`src/rtl/fp_pkg.sv`:
```
// Shared types and constants for the iterative floating-point multiplier.
package fp_pkg;

  typedef enum logic [2:0] {IDLE, SPECIAL, MUL, NORM, DONE} state_t;

  typedef enum logic [2:0] {ZERO, NORMAL, INF, QNAN, SNAN} fclass_t;

  // Bit positions inside Flags = {invalid, overflow, underflow, inexact}
  localparam int FLG_NV = 3;
  localparam int FLG_OF = 2;
  localparam int FLG_UF = 1;
  localparam int FLG_NX = 0;

  function automatic int bias(input int exp_w);
    return (1 << (exp_w - 1)) - 1;
  endfunction

  // Canonical quiet NaN: sign 0, exponent all ones, only the fraction MSB set
  function automatic logic [63:0] canon_qnan(input int exp_w, input int man_w);
    logic [63:0] q;
    q = '0;
    for (int i = 0; i < exp_w; i++) q[man_w + i] = 1'b1;
    q[man_w - 1] = 1'b1;
    return q;
  endfunction

endpackage

```
`src/rtl/mcycle_shiftadd.sv`:
```
// Iterative unsigned multiplier retiring STEP multiplier bits per enabled cycle.
// The multiplier sits in the low half of the accumulator and shifts out as
// partial products are added into the high half.
module mcycle_shiftadd #(
  parameter int WIDTH = 24,
  parameter int STEP  = 1
) (
  input  logic               clk,
  input  logic               rst_n,
  input  logic               load,
  input  logic               en,
  input  logic [WIDTH-1:0]   a,
  input  logic [WIDTH-1:0]   b,
  output logic [2*WIDTH-1:0] product,
  output logic               last
);
  localparam int ITER = (WIDTH + STEP - 1) / STEP;
  localparam int NB   = ITER * STEP;
  localparam int CW   = $clog2(ITER + 1);

  logic [WIDTH-1:0]      a_q;
  logic [WIDTH+NB-1:0]   acc;
  logic [CW-1:0]         cnt;
  logic [WIDTH+STEP-1:0] pp;
  logic [WIDTH+STEP-1:0] sum;

  // Partial product of the multiplicand with the next STEP multiplier bits
  always_comb begin
    pp  = {{STEP{1'b0}}, a_q} * {{WIDTH{1'b0}}, acc[STEP-1:0]};
    sum = {{STEP{1'b0}}, acc[WIDTH+NB-1:NB]} + pp;
  end

  assign last    = (cnt == CW'(ITER - 1));
  assign product = acc[2*WIDTH-1:0];

  // Accumulator and iteration counter; counter wraps after the last step
  always_ff @(posedge clk or negedge rst_n) begin
    if (!rst_n) begin
      a_q <= '0;
      acc <= '0;
      cnt <= '0;
    end else if (load) begin
      a_q <= a;
      acc <= {{WIDTH{1'b0}}, NB'(b)};
      cnt <= '0;
    end else if (en) begin
      acc <= {sum, acc[NB-1:STEP]};
      cnt <= last ? '0 : cnt + 1'b1;
    end
  end

endmodule

```
`src/rtl/fmul_iter.sv`:
```
// Iterative floating-point multiplier with FTZ, RNE/RTZ rounding, exception
// flags and a destination tag carried to writeback.
//
//   state   | meaning
//   IDLE    | waiting for Start
//   SPECIAL | zero/Inf/NaN operand, result resolved without multiplying
//   MUL     | shift-add significand product, STEP bits per cycle
//   NORM    | normalise, round, range check
//   DONE    | hand result to outputs; a new Start is accepted here
module fmul_iter
  import fp_pkg::*;
#(
  parameter int EXP_W = 8,
  parameter int MAN_W = 23,
  parameter int STEP  = 1,
  parameter int TAG_W = 4
) (
  input  logic                 CLK,
  input  logic                 Reset_n,
  input  logic                 Start,
  input  logic                 RoundMode,
  input  logic [EXP_W+MAN_W:0] Operand1,
  input  logic [EXP_W+MAN_W:0] Operand2,
  input  logic [TAG_W-1:0]     WA3,
  output logic [EXP_W+MAN_W:0] Result,
  output logic [3:0]           Flags,
  output logic                 Busy,
  output logic                 Done,
  output logic [TAG_W-1:0]     FMULWA3
);
  localparam int W    = EXP_W + MAN_W + 1;
  localparam int PW   = 2 * MAN_W + 2;
  localparam int XW   = EXP_W + 2;
  localparam int BIAS = bias(EXP_W);
  localparam logic [W-1:0]  QNAN_VAL = W'(canon_qnan(EXP_W, MAN_W));
  localparam logic [XW-1:0] EXP_OVF  = XW'((1 << EXP_W) - 1);

  state_t state, state_nx;
  logic   load, step_en, last, special_in;
  logic [W-1:0]     op1_q, op2_q, res_q;
  logic [3:0]       flg_q;
  logic             rm_q;
  logic [TAG_W-1:0] tag_q;
  logic [PW-1:0]    prod;

  fclass_t c1, c2;
  logic          sign_p;
  logic [W-1:0]  spec_res, norm_res;
  logic [3:0]    spec_flg, norm_flg;
  logic [PW-2:0] prod_n;
  logic [MAN_W-1:0] frac_t;
  logic [MAN_W:0]   frac_r;
  logic          guard, sticky, rnd_inc, ovf, unf;
  logic [XW-1:0] exp_raw, exp_r;

  function automatic fclass_t classify(input logic [W-1:0] op);
    fclass_t c;
    if (op[W-2:MAN_W] == '0)      c = ZERO;
    else if (op[W-2:MAN_W] != '1) c = NORMAL;
    else if (op[MAN_W-1:0] == '0) c = INF;
    else if (op[MAN_W-1])         c = QNAN;
    else                          c = SNAN;
    return c;
  endfunction

  assign special_in = (classify(Operand1) != NORMAL) || (classify(Operand2) != NORMAL);
  assign Busy       = (state == SPECIAL) || (state == MUL) || (state == NORM);

  mcycle_shiftadd #(.WIDTH(MAN_W + 1), .STEP(STEP)) u_mul (
    .clk     (CLK),
    .rst_n   (Reset_n),
    .load    (load),
    .en      (step_en),
    .a       ({1'b1, Operand1[MAN_W-1:0]}),
    .b       ({1'b1, Operand2[MAN_W-1:0]}),
    .product (prod),
    .last    (last)
  );

  // State register
  always_ff @(posedge CLK or negedge Reset_n) begin
    if (!Reset_n) state <= IDLE;
    else          state <= state_nx;
  end

  // Next state and multiplier control
  always_comb begin
    state_nx = state;
    load     = 1'b0;
    step_en  = 1'b0;
    case (state)
      IDLE, DONE: begin
        state_nx = IDLE;
        if (Start) begin
          load     = 1'b1;
          state_nx = special_in ? SPECIAL : MUL;
        end
      end
      SPECIAL: state_nx = DONE;
      MUL: begin
        step_en = 1'b1;
        if (last) state_nx = NORM;
      end
      NORM:    state_nx = DONE;
      default: state_nx = IDLE;
    endcase
  end

  // Special-operand result from the latched operands
  always_comb begin
    c1       = classify(op1_q);
    c2       = classify(op2_q);
    sign_p   = op1_q[W-1] ^ op2_q[W-1];
    spec_res = {sign_p, {(W-1){1'b0}}};
    spec_flg = '0;
    if (c1 == QNAN || c1 == SNAN || c2 == QNAN || c2 == SNAN) begin
      spec_res         = QNAN_VAL;
      spec_flg[FLG_NV] = (c1 == SNAN) || (c2 == SNAN);
    end else if ((c1 == INF && c2 == ZERO) || (c1 == ZERO && c2 == INF)) begin
      spec_res         = QNAN_VAL;
      spec_flg[FLG_NV] = 1'b1;
    end else if (c1 == INF || c2 == INF) begin
      spec_res = {sign_p, {EXP_W{1'b1}}, {MAN_W{1'b0}}};
    end
  end

  // Normalise, round and range-check the significand product
  always_comb begin
    prod_n  = prod[PW-1] ? prod[PW-2:0] : {prod[PW-3:0], 1'b0};
    frac_t  = prod_n[PW-2:MAN_W+1];
    guard   = prod_n[MAN_W];
    sticky  = |prod_n[MAN_W-1:0];
    exp_raw = {2'b00, op1_q[W-2:MAN_W]} + {2'b00, op2_q[W-2:MAN_W]}
            - XW'(BIAS) + XW'(prod[PW-1]);
    rnd_inc = !rm_q && guard && (sticky || frac_t[0]);
    frac_r  = {1'b0, frac_t} + {{MAN_W{1'b0}}, rnd_inc};
    exp_r   = exp_raw + XW'(frac_r[MAN_W]);
    ovf     = !exp_r[XW-1] && (exp_r >= EXP_OVF);
    unf     = exp_r[XW-1] || (exp_r == '0);
    norm_res = {sign_p, exp_r[EXP_W-1:0], frac_r[MAN_W-1:0]};
    norm_flg = '0;
    norm_flg[FLG_NX] = guard | sticky;
    if (ovf) begin
      norm_res = rm_q ? {sign_p, {(EXP_W-1){1'b1}}, 1'b0, {MAN_W{1'b1}}}
                      : {sign_p, {EXP_W{1'b1}}, {MAN_W{1'b0}}};
      norm_flg[FLG_OF] = 1'b1;
      norm_flg[FLG_NX] = 1'b1;
    end else if (unf) begin
      norm_res = {sign_p, {(W-1){1'b0}}};
      norm_flg[FLG_UF] = 1'b1;
      norm_flg[FLG_NX] = 1'b1;
    end
  end

  // Operand capture, pending result, and output registers updated at DONE
  always_ff @(posedge CLK or negedge Reset_n) begin
    if (!Reset_n) begin
      op1_q   <= '0;
      op2_q   <= '0;
      rm_q    <= 1'b0;
      tag_q   <= '0;
      res_q   <= '0;
      flg_q   <= '0;
      Result  <= '0;
      Flags   <= '0;
      Done    <= 1'b0;
      FMULWA3 <= '0;
    end else begin
      if (load) begin
        op1_q <= Operand1;
        op2_q <= Operand2;
        rm_q  <= RoundMode;
        tag_q <= WA3;
        flg_q <= '0;
      end
      if (state == SPECIAL) begin
        res_q <= spec_res;
        flg_q <= spec_flg;
      end
      if (state == NORM) begin
        res_q <= norm_res;
        flg_q <= norm_flg;
      end
      Done <= (state == DONE);
      if (state == DONE) begin
        Result  <= res_q;
        Flags   <= flg_q;
        FMULWA3 <= tag_q;
      end
    end
  end

endmodule

```
`config.mk`:
```
export PLATFORM = asap7
export DESIGN_NAME = fmul_iter
export DESIGN_NICKNAME = d
export VERILOG_FILES = /design/src/rtl/fp_pkg.sv /design/src/rtl/mcycle_shiftadd.sv /design/src/rtl/fmul_iter.sv
export SDC_FILE = /design/constraint.sdc
export NUM_CORES = 1
export LEC_CHECK = 0
export BUFFER_PORTS_ARGS = -buffer_cell BUFx2_ASAP7_75t_R
export CELL_PAD_IN_SITES_DETAIL_PLACEMENT = 1
export CELL_PAD_IN_SITES_GLOBAL_PLACEMENT = 1
export CORE_ASPECT_RATIO = 0.5
export CORE_MARGIN = 1
export CORE_UTILIZATION = 53
export CORNER = TC
export CTS_CLUSTER_DIAMETER = 25
export DETAILED_ROUTE_END_ITERATION = 10
export PLACE_DENSITY = 0.95
export SYNTH_ARGS = -nofsm -noshare
export SYNTH_HDL_FRONTEND = slang
export SYNTH_SLANG_ARGS = --single-unit
```
`constraint.sdc`:
```
# times in ps, capacitances in fF
create_clock -name CLK -period 1320 [get_ports CLK]
set_input_delay 396 -clock CLK [delete_from_list [all_inputs] [get_ports CLK]]
set_output_delay 396 -clock CLK [all_outputs]
set_load 2 [all_outputs]
```
`asap7_excerpts/config.mk`:
```
# From asap7/config.mk (excerpt)
# The design's config.mk overrides what is set with ?=.
export DONT_USE_CELLS          = *x1p*_ASAP7* *xp*_ASAP7*
export DONT_USE_CELLS          += SDF* ICG*
export IO_PLACER_H             ?= M4
export IO_PLACER_V             ?= M5
export PLACE_DENSITY ?= 0.60
export MIN_ROUTING_LAYER       ?= M2
export MIN_CLK_ROUTING_LAYER   ?= M4
export MAX_ROUTING_LAYER       ?= M7
```
`asap7_excerpts/tech.lef`:
```
# From asap7/lef/asap7_tech_1x_201209.lef (excerpt)
LAYER M2
  TYPE ROUTING ;
  DIRECTION HORIZONTAL ;
  WIDTH 0.018 ;
  PITCH 0.045 0.036 ;
END M2
LAYER M3
  TYPE ROUTING ;
  DIRECTION VERTICAL ;
  PITCH 0.036 ;
  WIDTH 0.018 ;
END M3
LAYER M4
  TYPE ROUTING ;
  DIRECTION HORIZONTAL ;
  PITCH 0.048 ;
  WIDTH 0.024 ;
END M4
LAYER M5
  TYPE ROUTING ;
  DIRECTION VERTICAL ;
  PITCH 0.048 ;
  WIDTH 0.024 ;
END M5
LAYER M6
  TYPE ROUTING ;
  DIRECTION HORIZONTAL ;
  PITCH 0.064 ;
  WIDTH 0.032 ;
END M6
LAYER M7
  TYPE ROUTING ;
  DIRECTION VERTICAL ;
  PITCH 0.064 ;
  WIDTH 0.032 ;
  TYPE ROUTING ;
  DIRECTION VERTICAL ;
END M7
# From asap7/lef/asap7sc7p5t_28_R_1x_220121a.lef (excerpt)
SITE asap7sc7p5t
  CLASS CORE ;
  SIZE 0.054 BY 0.270 ;
END asap7sc7p5t
```
`asap7_excerpts/setRC.tcl`:
```
# From asap7/setRC.tcl (excerpt)
# Resistance in kohm and capacitance in fF, per um of wire. Final timing uses extracted values instead.
set_layer_rc -layer M2 -resistance 4.62311E-02 -capacitance 1.84542E-01
set_layer_rc -layer M3 -resistance 3.63251E-02 -capacitance 1.53955E-01
set_layer_rc -layer M4 -resistance 2.03083E-02 -capacitance 1.89434E-01
set_layer_rc -layer M5 -resistance 1.93005E-02 -capacitance 1.71593E-01
set_layer_rc -layer M6 -resistance 1.18619E-02 -capacitance 1.76146E-01
set_layer_rc -layer M7 -resistance 1.25311E-02 -capacitance 1.47030E-01
set_wire_rc -signal -resistance 3.23151E-02 -capacitance 1.73323E-01
set_wire_rc -clock -resistance 5.13971E-02 -capacitance 1.44549E-01
```
`asap7_excerpts/cells.lib`:
```
/* An excerpt, not the whole library; the values are those that the flow read. It holds, for a
   selection of cell families, the type with the most total area after synthesis (run 1). It also
   covers part of the worst setup path after layout (run 1). Delay tables are given for some arcs of
   that path, cut to the rows and columns near its slews and loads. Of an arc's conditions, only
   those that set its delay on the path are kept. Further tables are examples, with their first few
   index points only. All files have the units and conditions of the first. Other cells, attributes
   and tables are omitted. */
/* asap7/lib/NLDM/asap7sc7p5t_AO_RVT_TT_nldm_211120.lib.gz */
library (asap7sc7p5t_AO_RVT_TT_nldm_211120) {
  delay_model : table_lookup;
  capacitive_load_unit (1,ff);
  leakage_power_unit : "1pW";
  time_unit : "1ps";
  voltage_unit : "1V";
  input_threshold_pct_fall : 50;
  input_threshold_pct_rise : 50;
  nom_temperature : 25;
  nom_voltage : 0.7;
  output_threshold_pct_fall : 50;
  output_threshold_pct_rise : 50;
  slew_lower_threshold_pct_fall : 10;
  slew_lower_threshold_pct_rise : 10;
  slew_upper_threshold_pct_fall : 90;
  slew_upper_threshold_pct_rise : 90;
  operating_conditions (PVT_0P7V_25C) {
    process : 1;
    temperature : 25;
    voltage : 0.7;
  }
  lu_table_template (delay_template_7x7_x1) {
    variable_1 : input_net_transition;
    variable_2 : total_output_net_capacitance;
  }
  cell (AO21x1_ASAP7_75t_R) {
    area : 0.08748;
    leakage_power () {
      value : 121.333;
    }
    pin (Y) {
      direction : output;
      function : "(A1 * A2) + (B)";
    }
    pin (A1) {
      direction : input;
      capacitance : 0.556025;
    }
    pin (A2) {
      direction : input;
      capacitance : 0.57002;
    }
    pin (B) {
      direction : input;
      capacitance : 0.570737;
    }
  }
  cell (AOI211x1_ASAP7_75t_R) {
    area : 0.17496;
    pin (Y) {
      direction : output;
      function : "(!A1 * !B * !C) + (!A2 * !B * !C)";
      timing () {
        related_pin : "B";
        timing_sense : negative_unate;
        timing_type : combinational;
        when : "(!A1 * A2 * !C)";
        cell_rise (delay_template_7x7_x1) {
          index_1 ("10, 20");
          index_2 ("0.72, 1.44");
          values ( \
            "14.2052, 18.4741", \
            "16.6929, 21.0094" \
          );
        }
      }
    }
    pin (A1) {
      direction : input;
      capacitance : 0.821352;
    }
    pin (A2) {
      direction : input;
      capacitance : 0.905058;
    }
    pin (B) {
      direction : input;
      capacitance : 0.880672;
    }
    pin (C) {
      direction : input;
      capacitance : 0.96419;
    }
  }
}
/* asap7/lib/NLDM/asap7sc7p5t_INVBUF_RVT_TT_nldm_220122.lib.gz */
library (asap7sc7p5t_INVBUF_RVT_TT_nldm_211120) {
  lu_table_template (delay_template_7x7_x1) {
    variable_1 : input_net_transition;
    variable_2 : total_output_net_capacitance;
  }
  cell (BUFx3_ASAP7_75t_R) {
    area : 0.08748;
    pin (Y) {
      direction : output;
      function : "A";
      timing () {
        related_pin : "A";
        timing_sense : positive_unate;
        timing_type : combinational;
        cell_rise (delay_template_7x7_x1) {
          index_1 ("40, 80");
          index_2 ("23.04, 46.08, 92.16");
          values ( \
            "55.5787, 85.9752, 146.954", \
            "62.842, 93.3083, 154.336" \
          );
        }
      }
    }
    pin (A) {
      direction : input;
      capacitance : 0.62959;
    }
  }
}
/* asap7/lib/NLDM/asap7sc7p5t_OA_RVT_TT_nldm_211120.lib.gz */
library (asap7sc7p5t_OA_RVT_TT_nldm_211120) {
  lu_table_template (delay_template_7x7_x1) {
    variable_1 : input_net_transition;
    variable_2 : total_output_net_capacitance;
  }
  cell (OA21x2_ASAP7_75t_R) {
    area : 0.10206;
    leakage_power () {
      value : 177.822;
    }
    pin (Y) {
      direction : output;
      function : "(A1 * B) + (A2 * B)";
    }
    pin (A1) {
      direction : input;
      capacitance : 0.554684;
    }
    pin (A2) {
      direction : input;
      capacitance : 0.584891;
    }
    pin (B) {
      direction : input;
      capacitance : 0.572654;
    }
  }
  cell (OA31x2_ASAP7_75t_R) {
    area : 0.2187;
    pin (Y) {
      direction : output;
      function : "(A1 * B1) + (A2 * B1) + (A3 * B1)";
      timing () {
        related_pin : "A2";
        timing_sense : positive_unate;
        timing_type : combinational;
        cell_rise (delay_template_7x7_x1) {
          index_1 ("80, 160");
          index_2 ("1.44, 2.88");
          values ( \
            "45.9848, 50.0532", \
            "59.0798, 63.274" \
          );
        }
      }
    }
    pin (A1) {
      direction : input;
      capacitance : 0.881756;
    }
    pin (A2) {
      direction : input;
      capacitance : 0.886317;
    }
    pin (A3) {
      direction : input;
      capacitance : 1.06364;
    }
    pin (B1) {
      direction : input;
      capacitance : 0.5018;
    }
  }
}
/* asap7/lib/NLDM/asap7sc7p5t_SEQ_RVT_TT_nldm_220123.lib */
library (asap7sc7p5t_SEQ_RVT_TT_nldm_220123) {
  power_lut_template (passive_power_template_7x1) {
    variable_1 : input_transition_time;
  }
  cell (DFFASRHQNx1_ASAP7_75t_R) {
    area : 0.37908;
    leakage_power () {
      value : 288.555;
    }
    pin (QN) {
      direction : output;
      function : "IQN";
    }
    pin (CLK) {
      direction : input;
      capacitance : 0.462899;
      internal_power () {
        when : "(!D * !RESETN * !SETN * !QN)";
        rise_power (passive_power_template_7x1) {
          index_1 ("5, 10, 20");
          values ( \
            "0.267014, 0.264108, 0.259228" \
          );
        }
      }
    }
    pin (D) {
      direction : input;
      capacitance : 0.561679;
    }
    pin (RESETN) {
      direction : input;
      capacitance : 0.73979;
    }
    pin (SETN) {
      direction : input;
      capacitance : 1.07945;
    }
    ff (IQN,IQNN) {
      clear : "!SETN";
      clocked_on : "CLK";
      next_state : "!D";
      preset : "!RESETN";
    }
  }
}
/* asap7/lib/NLDM/asap7sc7p5t_SIMPLE_RVT_TT_nldm_211120.lib.gz */
library (asap7sc7p5t_SIMPLE_RVT_TT_nldm_211120) {
  lu_table_template (delay_template_7x7_x1) {
    variable_1 : input_net_transition;
    variable_2 : total_output_net_capacitance;
  }
  cell (FAx1_ASAP7_75t_R) {
    area : 0.20412;
    pin (CON) {
      direction : output;
      function : "(!A * !B) + (!A * !CI) + (!B * !CI)";
      timing () {
        related_pin : "CI";
        timing_sense : negative_unate;
        timing_type : combinational;
        when : "(!A * B)";
        cell_rise (delay_template_7x7_x1) {
          index_1 ("10, 20");
          index_2 ("1.44, 2.88, 5.76, 11.52");
          values ( \
            "25.8776, 37.3081, 60.1437, 105.255", \
            "28.9828, 40.3977, 63.193, 108.287" \
          );
        }
      }
    }
    pin (SN) {
      direction : output;
      function : "(A * B * !CI) + (A * !B * CI) + (!A * B * CI) + (!A * !B * !CI)";
    }
    pin (A) {
      direction : input;
      capacitance : 1.82696;
    }
    pin (B) {
      direction : input;
      capacitance : 1.99671;
    }
    pin (CI) {
      direction : input;
      capacitance : 1.49446;
    }
  }
  cell (NOR2x1_ASAP7_75t_R) {
    area : 0.08748;
    leakage_power () {
      value : 82.0628;
    }
    pin (Y) {
      direction : output;
      function : "(!A * !B)";
    }
    pin (A) {
      direction : input;
      capacitance : 1.00136;
    }
    pin (B) {
      direction : input;
      capacitance : 1.01718;
    }
  }
  cell (OR4x1_ASAP7_75t_R) {
    area : 0.10206;
    pin (Y) {
      direction : output;
      function : "(A) + (B) + (C) + (D)";
      timing () {
        related_pin : "C";
        timing_sense : positive_unate;
        timing_type : combinational;
        cell_fall (delay_template_7x7_x1) {
          index_1 ("20, 40, 80, 160");
          index_2 ("0.72, 1.44");
          values ( \
            "39.0437, 43.1296", \
            "42.902, 46.9748", \
            "48.9047, 53.1594", \
            "57.799, 62.252" \
          );
        }
      }
    }
    pin (A) {
      direction : input;
      capacitance : 0.596175;
    }
    pin (B) {
      direction : input;
      capacitance : 0.551855;
    }
    pin (C) {
      direction : input;
      capacitance : 0.547777;
    }
    pin (D) {
      direction : input;
      capacitance : 0.567232;
    }
  }
  cell (XNOR2x2_ASAP7_75t_R) {
    area : 0.16038;
    leakage_power () {
      value : 236.537;
    }
    pin (Y) {
      direction : output;
      function : "(A * B) + (!A * !B)";
      timing () {
        related_pin : "B";
        timing_sense : positive_unate;
        timing_type : combinational;
        when : "A";
        cell_fall (delay_template_7x7_x1) {
          index_1 ("10, 20, 40");
          index_2 ("1.44, 2.88");
          values ( \
            "27.3931, 31.0147", \
            "29.8218, 33.4497", \
            "34.4441, 38.0622" \
          );
        }
      }
      timing () {
        related_pin : "B";
        timing_sense : negative_unate;
        timing_type : combinational;
        when : "!A";
        cell_fall (delay_template_7x7_x1) {
          index_1 ("10, 20, 40");
          index_2 ("1.44, 2.88, 5.76");
          values ( \
            "35.6131, 39.2336, 45.1802", \
            "38.2382, 41.883, 47.8217", \
            "42.1618, 45.8018, 51.7357" \
          );
        }
      }
    }
    pin (A) {
      direction : input;
      capacitance : 0.972655;
    }
    pin (B) {
      direction : input;
      capacitance : 0.940348;
    }
  }
}
```
; Cells and area after synthesis (run 1), for the excerpt's cell types
[synth_cell_usage]
columns = cell_type, n, total_area_um2
row1 = DFFASRHQNx1, 203, 76.953
row2 = AO21x1, 140, 12.247
row3 = NOR2x1, 103, 9.010
row4 = XNOR2x2, 54, 8.661
row5 = OA21x2, 66, 6.736
row6 = OR4x1, 16, 1.633
row7 = AOI211x1, 7, 1.225
row8 = FAx1, 6, 1.225
row9 = OA31x2, 4, 0.875
row10 = BUFx3, 5, 0.437
row11 = other types (34), 694, 65.537
row12 = all cells, 1298, 184.539

; Slew, load and delay along the final worst setup path (run 1)
; With extracted wires. A load is pins plus wire; the timer also models wire resistance, so a delay can differ from the table's value at that load.
[layout_launch]
kind = reg-to-reg
launch_clk_at_ps = 81.9
[layout_arcs]
columns = cell_type, arc, edge_in_out, wire_delay_in_ps, in_slew_ps, load_fF, cell_delay_ps, out_arrival_ps
row1 = DFFASRHQNx1, CLK -> QN, rise -> rise, 0.0, 18.6, 4.86, 78.9, 160.8
row2 = BUFx3, A -> Y, rise -> rise, 0.4, 58.5, 30.51, 65.9, 227.1
row3 = INVx2, A -> Y, rise -> fall, 3.8, 101.3, 26.50, 76.2, 307.0
row4 = AOI211x1, A2 -> Y, fall -> rise, 7.2, 115.4, 3.32, 45.7, 359.9
row5 = AND4x1, A -> Y, rise -> rise, 0.5, 63.2, 3.34, 52.6, 412.9
row6 = AND3x1, C -> Y, rise -> rise, 0.5, 38.8, 3.64, 42.0, 455.4
row7 = XNOR2x2, B -> Y, rise -> fall, 0.6, 38.9, 1.56, 42.2, 498.2
row8 = FAx1, CI -> CON, fall -> rise, 0.1, 13.0, 4.73, 52.8, 551.0
row9 = FAx1, CI -> CON, rise -> fall, 0.3, 108.0, 2.81, 54.8, 606.2
row10 = OR4x1, C -> Y, fall -> fall, 0.1, 65.9, 0.62, 46.2, 652.5
row11 = AO32x1, A3 -> Y, fall -> fall, 0.1, 14.4, 2.60, 40.3, 692.9
row12 = OA22x2, B1 -> Y, fall -> fall, 0.3, 24.8, 3.41, 35.8, 729.0
row13 = XNOR2x2, B -> Y, fall -> fall, 0.5, 19.5, 2.29, 31.7, 761.2
row14 = AOI211x1, B -> Y, fall -> rise, 0.4, 15.3, 1.06, 17.5, 779.1
row15 = AO31x2, A3 -> Y, rise -> rise, 0.0, 24.2, 3.07, 28.6, 807.8
row16 = AND3x1, C -> Y, rise -> rise, 0.2, 20.4, 15.18, 83.0, 891.0
row17 = OA31x2, A2 -> Y, rise -> rise, 0.6, 145.9, 0.66, 54.5, 946.1
[layout_path_end]
t_arrival_ps = 946.2
required_time_ps = 1381.5
slack_ps = 435.3

==> impl_results.md, run 1 <==
* Outcome: complete, no violations
* Async SR Flop Fraction at 100.0%
* Fin nets at about 1600
* Post_cts resized at 0
* Setup violations, final at 0
* Final WS setup at 435.3 ps
* Lkg Pwr at 135.6 nW
* Max Slew Vio Count at 0
* Final min period at just under 900 ps
* Worst vdd ir at 1.957 mV
* Simple logic cell fraction of the synthesized area at approximately 20%
* Routed len/inst at approximately 2.5 um
* P per Cell Area at 6131 nW/um^2
* Iter 0 DRT Violations at between 300 and 400
* Area delta synth->final at 10.38%
* Synth Flop Type: DFFASRHQNx1
* DIE AREA at 431.3 um^2
* CTS H-Tree Depth at 1
* Critical path launch point type: flip-flop
* Routed wire length at approximately 4.2 mm
* Post-synth top area share at a little over two fifths
* Crit Path Category: flip-flop to flip-flop
* IO buf count at 113
* DP Cell Count at ~1700
* Worst setup EP type: flip-flop
* Fin crit share at 67.02%
* Hold Vio Cnt, Final at 0
* FP Rows at 48
* Total Routing Usage GR at between 10% and 20%
* Post-Layout Cell Count at between 1500 and 2000
* Slowest CP cell: AND3x1
* Clk Latency, worst-skew pair at 83 ps
* Final ANT Viol Nets at 0
* Core area at between 300 and 400 um^2
* Number of remaining DRC errors at 0
* Total power at around 1.2 mW
* Setup Skew at ~7.9 ps
* Total gr overflow at 0
* Crit path largest cell delay at between 80 and 90 ps
* Hold crit path type: flip-flop to flip-flop
* Max-cap viol count at 0
* Clock root buffer: BUFx8
* CTS tree: done
* Synth cell types at 44
* Synth area leaders: DFFASRHQNx1, AO21x1, NOR2x1
* First-pass GRT wire length at 6.615 mm
* Initial Utilization at between 50 and 60%
* Post-CTS Setup Bufs at 0
* Complex-gate fraction of the synthesized area at 23.08%
* Num CTS Buffers at 12
* Gate Count Post-Synth at 1298
* IO Count at ~110
* Vias in the first global route at 12467
* Largest family of logic cells by synthesized area: compound AO/OA/AOI/OAI gates
* Die X at approximately 28 um
* CTS sink cnt at roughly 200
* Max-slew headroom at 24.10%
* RePlAce Congestion at 0.5811
* Max Clk Rate at 1130 MHz
* Sequential area share after synthesis at about two fifths
* Drt pass-1 iters at 4
* Syn_area_per_cell at roughly 0.14 um^2
* CTS max path bufs at 3
* Post-CTS Hold Fix Bufs at 0
* Top cell type by total area after synthesis: DFFASRHQNx1
* RSZ-0062 raised after global routing: false
* Share of layout cells above drive strength 1 at 27.29%
* Final HPWL DP at 3.160 mm
* Critical Path, Cell by Cell: BUFx3, INVx2, AOI211x1, AND4x1, AND3x1, XNOR2x2, FAx1, FAx1, OR4x1, AO32x1, OA22x2, XNOR2x2, AOI211x1, AO31x2, AND3x1, OA31x2
* YS warnings at 1
* Xor-xnor portion of the synthesized cell area at 6.431%
* Adder-cell share of the synthesized area at ~1.4%
* Crit path arrival time at 946 ps
* Register bit total from synthesis at 203
* Diode count at 0
* Critical-path maximum fanout at 39
* Largest net degree at the start of global routing at 80
* Placement Setup Slack at 455.9 ps
* Setup TNS at 0 ps
* Via count at 13363
* Worst-Margin Slew at 242.9 ps
* Post-DR vias/cell at 7.997
* CP required at 1382 ps
* Worst-path clk slew at around 19 ps
* Die height at approximately 15 um
* Cell Area, Synth at 184.5 um^2
[critical path: cells and delay by family (launching register included)]
family	cells	cell delay, ps
simple gates	4	224
compound gates	6	222
buf+inv	2	142
fa+ha+maj	2	108
flops	1	79
xor+xnor	2	74
[cells in the mapped netlist, drive strengths merged (16+ instances only)]
library cell    n
AND2           49
XNOR2          54
NOR2          103
AO21          140
AND4           33
AO221          27
OR3            52
XOR2           20
DFFASRHQN     203
OR2            31
NAND2          68
OAI22          22
AND3           28
OR4            16
OAI21          39
INV           129
BUF            92
OA211          20
OA21           66
[cells by family after synthesis]
logic type               count (synthesis)
XOR/XNOR                                74
AO/OA/AOI/OAI                          375
flip-flops                             203
other                                    1
adder cells (fa/ha/maj)                 17
AND/OR/NAND/NOR                        407
buffers and inverters                  221
[path summary, 6_finish.rpt]
| kind | start | to | slack, ps | depth (start not counted) |
|---|---|---|---|---|
| worst min register to register | op2_q[16] | op2_q[16] | 56 | 1 |
| min in group asynchronous | Reset_n | u_mul.a_q[21] | 334 | 1 |
| worst max register to register | u_mul.product[47] | res_q[22] | 435 | 16 |
| worst max-delay path | u_mul.product[47] | res_q[22] | 435 | 16 |
| max in group asynchronous | Reset_n | FMULWA3[3] | 803 | 2 |
| worst min-delay path | op2_q[16] | op2_q[16] | 56 | 1 |
[routing by layer]
metal,GRT usage [%],wire length (um),vias up
M7,0,0,-
M6,0,0,0
M5,1.912,119,2
M4,2.930,528,124
M3,23.71,2035,995
M2,29.09,1533,7486
M1,-,-,4756
[cells in the final DEF, fill, tap and decap left out, drive strengths merged, types with 2 or more instances in the layout]
cell type | Yosys | layout
AO33 | 2 | 2
OR2 | 31 | 31
BUF | 92 | 141
AND2 | 49 | 49
XNOR2 | 54 | 54
AOI211 | 7 | 7
MAJ | 11 | 11
OA21 | 66 | 66
AOI22 | 3 | 3
OAI21 | 39 | 39
OAI22 | 22 | 22
AND5 | 12 | 12
AO31 | 5 | 5
DFFASRHQN | 203 | 203
NOR3 | 4 | 4
OA211 | 20 | 20
XOR2 | 20 | 20
AND4 | 33 | 33
OR5 | 8 | 8
NOR2 | 103 | 103
OA22 | 3 | 3
FA | 6 | 6
AO32 | 14 | 14
AO22 | 10 | 10
INV | 129 | 129
AO21 | 140 | 140
OA31 | 4 | 4
TIEHI | 1 | 203
AOI21 | 7 | 7
AO211 | 4 | 4
OR3 | 52 | 52
NAND2 | 68 | 68
AND3 | 28 | 28
NAND3 | 3 | 3
AO221 | 27 | 27
OR4 | 16 | 16
[flip-flops by register name (all words and copies together), names as in the netlist, 5 cells and up]
signal / cells
op2_q: 32
u_mul.cnt: 5
res_q: 32
Result: 32
u_mul.product: 48
op1_q: 9
u_mul.a_q: 24
[area by class of cell]
class	instances	area, um^2
clock buffers	18	4.461
clock inverters	1	0.3208
fillers	2398	137.8
inverters	129	5.657
multi-input cells	873	94.74
flip-flops and latches	203	76.95
well taps	121	3.528
tie cells	203	8.879
repair buffers	123	9.156
[stage by stage]
step / instance area, um^2 / hold slack [ps] / util (%)
after floorplan: 193.4 / 54.07 / -
after global placement: 198.9 / 56.03 / 58.24
after detailed placement: 198.9 / 57.00 / 58.24
after CTS: 203.7 / 56.47 / 59.64
after global routing: 203.7 / 57.52 / 59.64
final: 203.7 / 56.18 / 59.64
[where the power goes]
part	switching (mW)	leakage [nW]	internal (mW)
clock	0.0634	6.96	0.0708
sequential	0.110	33.4	0.296
combinational	0.346	95.2	0.362
total	0.520	136	0.729
No activity file was read; power rests on OpenSTA's default activity.
==> run 2: changes to the inputs <==
--- a/config.mk
+++ b/config.mk
@@ -5,16 +5,17 @@
 export SDC_FILE = /design/constraint.sdc
 export NUM_CORES = 1
 export LEC_CHECK = 0
+export ABC_AREA = 1
 export BUFFER_PORTS_ARGS = -buffer_cell BUFx2_ASAP7_75t_R
 export CELL_PAD_IN_SITES_DETAIL_PLACEMENT = 1
 export CELL_PAD_IN_SITES_GLOBAL_PLACEMENT = 1
 export CORE_ASPECT_RATIO = 0.5
 export CORE_MARGIN = 1
-export CORE_UTILIZATION = 53
+export CORE_UTILIZATION = 44
 export CORNER = TC
 export CTS_CLUSTER_DIAMETER = 25
 export DETAILED_ROUTE_END_ITERATION = 10
-export PLACE_DENSITY = 0.95
+export PLACE_DENSITY = 0.87
 export SYNTH_ARGS = -nofsm -noshare
 export SYNTH_HDL_FRONTEND = slang
 export SYNTH_SLANG_ARGS = --single-unit
==> constraint.sdc (replaced) <==
# times in ps, capacitances in fF
create_clock -name CLK -period 715 [get_ports CLK]
set_input_delay 214.5 -clock CLK [delete_from_list [all_inputs] [get_ports CLK]]
set_output_delay 214.5 -clock CLK [all_outputs]
set_load 2 [all_outputs]
==> impl_results.md, run 2 <==
* Register-to-register setup slack at 30 ps (-405 ps)
* Critical-path maximum fanout at 19 (-51%)
* P per Cell Area at 10270 nW/um^2 (+67%)
* Max reg flops at 48 (unchanged)
* First-pass GRT wire length at 6.359 mm (-3.9%)
* Min-Delay Path Depth at 1 (unchanged)
* RePlAce Congestion at 0.5731 (-1.4%)
* Fin crit share at 95.79% (+29 points)
* Worst vdd ir at 4.730 mV (+140%)
* Worst setup EP type: flip-flop
* Seq pwr share at 29.6% (-3.0 points)
* Drt pass-1 iters at 4 (unchanged)
* Setup Skew at 7.626 ps (-0.2992 ps)
* Hold Vio Cnt, Final at 0 (unchanged)
* FF-to-FF End: res_q[14]
* Total gr overflow at 0 (unchanged)
* Worst r2r src: u_mul.product[47]
* Post-CTS Hold Fix Bufs at 0 (unchanged)
* Iter 0 DRT Violations at 329 (-15%)
* Core area at 417.3 um^2 (+22%)
* Endpoint, Worst Hold: u_mul.a_q[23]
* Routed wire length at 3.993 mm (-5.3%)
* Area delta synth->final at 12.56%
* Max Slew Vio Count at 0 (unchanged)
* Die height at 16.62 um (+9.4%)
* Final ANT Viol Nets at 0 (unchanged)
* Worst-Margin Slew at 265.6 ps (+22.75 ps)
* Cell internal pwr at 1.186 mW (+63%)
* Routed len/inst at 2.131 um (-16%)
* DP Cell Count at 1843 (+12%)
* Final min period at 684.9 ps (-199.8 ps)
* Outcome: complete, no violations
* Critical path launch point type: flip-flop
* IO Count at 114 (unchanged)
* Top-count cell post-synth: INVx1
* Register bit total from synthesis at 203 (unchanged)
* Sw Share at 45.41% (+3.8 points)
* Most frequent cells in the layout: INVx1, DFFASRHQNx1, TIEHIx1
* Most common cell after layout, fill and taps aside: INVx1
* DIE AREA at 519.0 um^2 (+20%)
* Initial Utilization at 45.05% (-9.0 points)
* Clk Latency, worst-skew pair at 81 ps (about the same)
* CTS max path bufs at 3 (unchanged)
* Crit path arrival time at 743 ps (-203 ps)
* Hold Startpoint: u_mul.a_q[23]
* Top cell type by total area after synthesis: DFFASRHQNx1
* Number of fill cells at 2922 (+22%)
* Fin nets at 1813 (+12%)
* Syn_area_per_cell at 0.1310 um^2 (-7.9%)
* Synth Flop Type: DFFASRHQNx1
* Gate Count Post-Synth at 1435 (+11%)
* Vias in the first global route at 12332 (-1.1%)
* Multi-input gate area at 96.04 um^2 (+1.4%)
* CP top delay family: simple AND/OR/NAND/NOR gates
* Cell Area, Synth at 188.0 um^2 (+1.9%)
* Total power at 2.173 mW (+74%)
* CTS sink cnt at 203 (unchanged)
* Die X at 31.23 um (+10%)
* Power share of the clock group at 11.6% (+0.9 points)
* Max Clk Rate at 1460 MHz (+29%)
* FP Rows at 53 (+10%)
* Via count at 13256 (-0.80%)
* IO buf count at 113 (unchanged)
* Worst Path Buf+Inv at 5 (+3)
* Share of layout cells above drive strength 1 at 19.07% (-8.2 points)
* Crit Path Category: flip-flop to flip-flop
* Crit path largest cell delay at 64 ps (-19 ps)
* Hold crit path type: flip-flop to flip-flop
* Slowest CP cell: DFFASRHQNx1
* CP required at 773 ps (-608 ps)
* Async SR Flop Fraction at 100.0% (unchanged)
* Sequential area share after synthesis at 40.93% (-0.77 points)
* YS warnings at 1 (unchanged)
* Max-slew headroom at 17.00% (-7.1 points)
* Number of remaining DRC errors at 0 (unchanged)
* Switch Pwr at 0.9867 mW (+90%)
* Worst-path clk slew at 19 ps (about the same)
* Hold slack at 56.64 ps (+0.4601 ps)
* Total Routing Usage GR at 9.247% (-2.6 points)
* Setup violations, final at 0 (unchanged)
* Commonest cells in the netlist: INVx1, DFFASRHQNx1, NOR2x1
* Lkg Pwr at 144.0 nW (+6.2%)
* Sequential cell area at 76.95 um^2 (unchanged)
* Path depth of the worst reg2reg path at 25 (+9)
* CTS H-Tree Depth at 1 (unchanged)
* Largest net degree at the start of global routing at 151 (+89%)
* Diode count at 0 (unchanged)
* Synth cell types at 40 (-9.1%)
* Clock root buffer: BUFx8
* Max-cap viol count at 0 (unchanged)
* CTS tree: done
* Num CTS Buffers at 12 (unchanged)
* Fin util at 50.71% (-8.9 points)
* Combinational share of power at 58.8% (+2.1 points)
* Post-synth top area share at 40.93% (-0.77 points)
* Post-DR vias/cell at 7.074 (-12%)
* Synth area leaders: DFFASRHQNx1, NOR2x1, AO21x1
* Final HPWL DP at 3.083 mm (-2.4%)
* Post-Layout Cell Count at 1874 (+12%)
## run 2: cell types whose count changed after synthesis, moves of 15 or more
cell / delta
AO21x1: +47
BUFx2: -34
XNOR2x2: -48
OR3x1: -37
OA211x2: -15
OR2x2: -27
NAND2x2: +17
NAND2x1: +73
INVx1: +82
NOR2x1: +88
AND2x2: +36
OA21x2: -48
AND3x1: +29
AOI21x1: +49
## run 2: kinds of logic (layout without fill, tap and decap cells)
group                      count (synthesis)  after routing  share of synthesized area [%]
and+or+nand+nor                          570            570                          28.33
adders and majority gates                  8              8                         0.7911
other                                      1            203                        0.02327
xor gates and xnor gates                  28             28                          2.389
buffers and inverters                    271            375                          7.957
AOI/OAI and AO/OA                        354            354                          19.57
DFF                                      203            203                          40.93
## run 2: stage by stage
stage	TNS (ps)	instance area, um^2	worst slack, ps
final	0	211.6	30.10
after global routing	-4.546	211.6	-1.783
after CTS	0	210.2	14.53
after detailed placement	0	205.5	15.60
after global placement	0	205.5	29.63
after floorplan	0	196.8	70.64
## run 2: how the worst max path moves through the flow
stage,startpoint,end,slack (ps),depth (start not counted)
floorplan,u_mul.product[47],res_q[13],71,27
global placement,u_mul.product[47],res_q[21],30,25
detailed placement,u_mul.product[47],res_q[21],16,25
CTS,u_mul.product[47],res_q[21],15,25
global route,u_mul.product[47],res_q[12],-2,25
finish,u_mul.product[47],res_q[14],30,25
## run 2: power groups by stage
stage                     combinational [mW]  sequential, mW  clock, mW
after floorplan                         1.12           0.628          0
after global placement                  1.23           0.648          0
after detailed placement                1.25           0.651          0
after CTS                               1.25           0.644      0.254
after global routing                    1.35           0.654      0.264
final                                   1.28           0.644      0.251
## run 2: routing by layer
metal	vias up	track usage [%]	routed length, um
M1	5031	-	-
M2	7497	24.43	1673
M3	617	17.76	1882
M4	111	1.474	317
M5	0	1.656	119
M6	0	0	0
M7	-	0	0
## run 2: what timing repair did
item / 4_1_cts / 5_1_grt
setup buffers: 0 / 10
gates resized for setup: 0 / 2
endpoints found under the setup margin: 0 / 22
## run 2: layout make-up
type                       count  share of cell area, %
tap                          133                  1.833
multi-input combinational    960                  45.38
inverter                     211                  4.403
clock inverter                 3                 0.1654
timing repair buffer         144                  5.581
tie                          203                  4.196
clock buffer                  17                  2.074
sequential                   203                  36.36
==> run 3: changes to the inputs <==
--- a/config.mk
+++ b/config.mk
@@ -15,6 +15,7 @@
 export CORNER = TC
 export CTS_CLUSTER_DIAMETER = 25
 export DETAILED_ROUTE_END_ITERATION = 10
+export MAX_ROUTING_LAYER = M5
 export PLACE_DENSITY = 0.87
 export SYNTH_ARGS = -nofsm -noshare
 export SYNTH_HDL_FRONTEND = slang
==> impl_results.md, run 3 (synthesized netlist as in run 2, its figures left out) <==
* Outcome: finished, violations left
* Failing checks: max-slew violations
* WL M2 at 1.617 mm (-3.3%)
* Worst r2r src: u_mul.product[47]
* Final HPWL DP at 3.049 mm (-1.1%)
* Seq pwr share at 30.1% (+0.5 points)
* Final ANT Viol Nets at 0 (unchanged)
* Most frequent cells in the layout: INVx1, DFFASRHQNx1, TIEHIx1
* Worst-Margin Slew at 424.3 ps (+158.7 ps)
* Largest net degree at the start of global routing at 151 (unchanged)
* Fin util at 50.45% (-0.26 points)
* P per Cell Area at 10170 nW/um^2 (-1.0%)
* First-pass GRT wire length at 6.266 mm (-1.5%)
* Via count at 13017 (-1.8%)
* Placement Setup Slack at 19.16 ps (+3.564 ps)
* Setup TNS at 0 ps (unchanged)
* Max-slew headroom at -32.58% (-50 points)
* Post-CTS Hold Fix Bufs at 0 (unchanged)
* Register-to-register setup slack at 36 ps (+6 ps)
* Worst-path clk slew at 22 ps (+4 ps)
* Min-Delay Path Depth at 1 (unchanged)
* Die height at 16.62 um (unchanged)
* M3 WL at 1.828 mm (-2.9%)
* Endpoint, Worst Hold: u_mul.a_q[23]
* Setup violations, final at 0 (unchanged)
* Sw Share at 45.68% (+0.28 points)
* Most common cell after layout, fill and taps aside: INVx1
* Core area at 417.3 um^2 (unchanged)
* Critical-path maximum fanout at 19 (unchanged)
* FP Rows at 53 (unchanged)
* Hold crit path type: flip-flop to flip-flop
* Final min period at 679.3 ps (-5.616 ps)
* Total Routing Usage GR at 11.89% (+2.6 points)
* Worst vdd ir at 3.943 mV (-17%)
* Share of layout cells above drive strength 1 at 18.88% (-0.19 points)
* Fin nets at 1809 (-0.22%)
* Crit path largest cell delay at 67 ps (+3 ps)
* Critical path launch point type: flip-flop
* CP required at 774 ps (about the same)
* Cell internal pwr at 1.162 mW (-2.0%)
* Routed wire length at 3.913 mm (-2.0%)
* Crit Path Category: flip-flop to flip-flop
* Clock root buffer: BUFx8
* Power share of the clock group at 11.0% (-0.6 points)
* Post-DR vias/cell at 6.961 (-1.6%)
* Diode count at 0 (unchanged)
* Num CTS Buffers at 12 (unchanged)
* RePlAce Congestion at 0.6249 (+9.0%)
* RSZ-0062 raised after global routing: false
* Hold Vio Cnt, Final at 0 (unchanged)
* Hold Startpoint: u_mul.a_q[23]
* CTS H-Tree Depth at 1 (unchanged)
* WL M4 at 352 um (+11%)
* Lkg Pwr at 142.2 nW (-1.3%)
* CTS tree: done
* Crit path arrival time at 738 ps (-5 ps)
* Max Clk Rate at 1472 MHz (+0.83%)
* CTS sink cnt at 203 (unchanged)
* IO buf count at 113 (unchanged)
* Worst setup EP type: flip-flop
* Combinational share of power at 58.9% (about the same)
* Max reg flops at 48 (unchanged)
* Switch Pwr at 0.9777 mW (-0.91%)
* Vias in the first global route at 12168 (-1.3%)
* Fin crit share at 95.01% (-0.79 points)
* DIE AREA at 519.0 um^2 (unchanged)
* Drt pass-1 iters at 4 (unchanged)
* Max-cap viol count at 0 (unchanged)
* Iter 0 DRT Violations at 277 (-16%)
* Initial Utilization at 45.05% (unchanged)
* Number of fill cells at 2924 (+0.068%)
* Setup Skew at 7.819 ps (+0.1930 ps)
* Die X at 31.23 um (unchanged)
* Area delta synth->final at 11.98%
* Slowest CP cell: DFFASRHQNx1
* CTS max path bufs at 3 (unchanged)
* IO Count at 114 (unchanged)
* FF-to-FF End: res_q[1]
* Final WS setup at 35.71 ps (+5.616 ps)
* Routed len/inst at 2.093 um (-1.8%)
* Number of remaining DRC errors at 0 (unchanged)
* Path depth of the worst reg2reg path at 25 (unchanged)
* Max Slew Vio Count at 76 (+76)
* Total gr overflow at 0 (unchanged)
* Clk Latency, worst-skew pair at 82 ps (about the same)
run 3: changes by cell type in the layout (fill, tap and decap cells not counted), sizes merged:
cell / before / now
BUF: 161 / 155
INV: 214 / 216
run 3: worst max-delay path by stage:
stage | startpoint | to | slack (ps) | cells after the start
floorplan | u_mul.product[47] | res_q[13] | 71 | 27
global placement | u_mul.product[47] | res_q[21] | 30 | 25
detailed placement | u_mul.product[47] | res_q[21] | 19 | 25
CTS | u_mul.product[47] | res_q[21] | 17 | 25
global route | u_mul.product[47] | res_q[14] | 3 | 25
finish | u_mul.product[47] | res_q[1] | 36 | 25
run 3: layout make-up:
| class | count | area [um^2] | share of cell area (%) |
|---|---|---|---|
| Clock inverter | 5 | 0.4374 | 0.2078 |
| Inverter | 211 | 9.317 | 4.426 |
| Sequential cell | 203 | 76.95 | 36.55 |
| Tie cell | 203 | 8.879 | 4.218 |
| Timing Repair Buffer | 140 | 11.14 | 5.291 |
| Tap cell | 133 | 3.878 | 1.842 |
| Multi-Input combinational cell | 960 | 96.04 | 45.62 |
| Clock buffer | 15 | 3.878 | 1.842 |
run 3: per-stage QoR:
step	area [um^2]	instances	power (mW)	hold slack, ps
CTS	209.8	1863	2.132	57.22
global placement	205.5	1843	1.878	56.73
global route	210.5	1870	2.230	60.05
finish	210.5	1870	2.140	57.81
floorplan	196.8	1637	1.743	53.90
detailed placement	205.5	1843	1.896	57.58
run 3: layer usage:
metal,share of wire [%],GRT usage (%)
M5,2.9,1.656
M4,9.0,1.831
M2,41,23.89
M6,0,-
M7,0,-
M3,47,17.38
run 3: critical path: cells and delay by family, from the launching register on:
family / cells / cell delay, ps
AOI/OAI and AO/OA: 6 / 100
xor gates and xnor gates: 1 / 43
adders and majority gates: 3 / 96
buffers and inverters: 5 / 119
DFF: 1 / 67
and+or+nand+nor: 10 / 225
run 3: timing repair:
action                                 4_1_cts  5_1_grt
setup endpoints to repair                    0       22
endpoints found under the hold margin        0        0
setup buffers                                0        7
resized for setup                            0        3
run 3: power groups by stage:
stage / clock network [mW] / logic, mW / registers, mW
floorplan: 0 / 1.12 / 0.628
global placement: 0 / 1.23 / 0.648
detailed placement: 0 / 1.25 / 0.651
CTS: 0.239 / 1.25 / 0.644
global route: 0.249 / 1.33 / 0.654
finish: 0.236 / 1.26 / 0.644
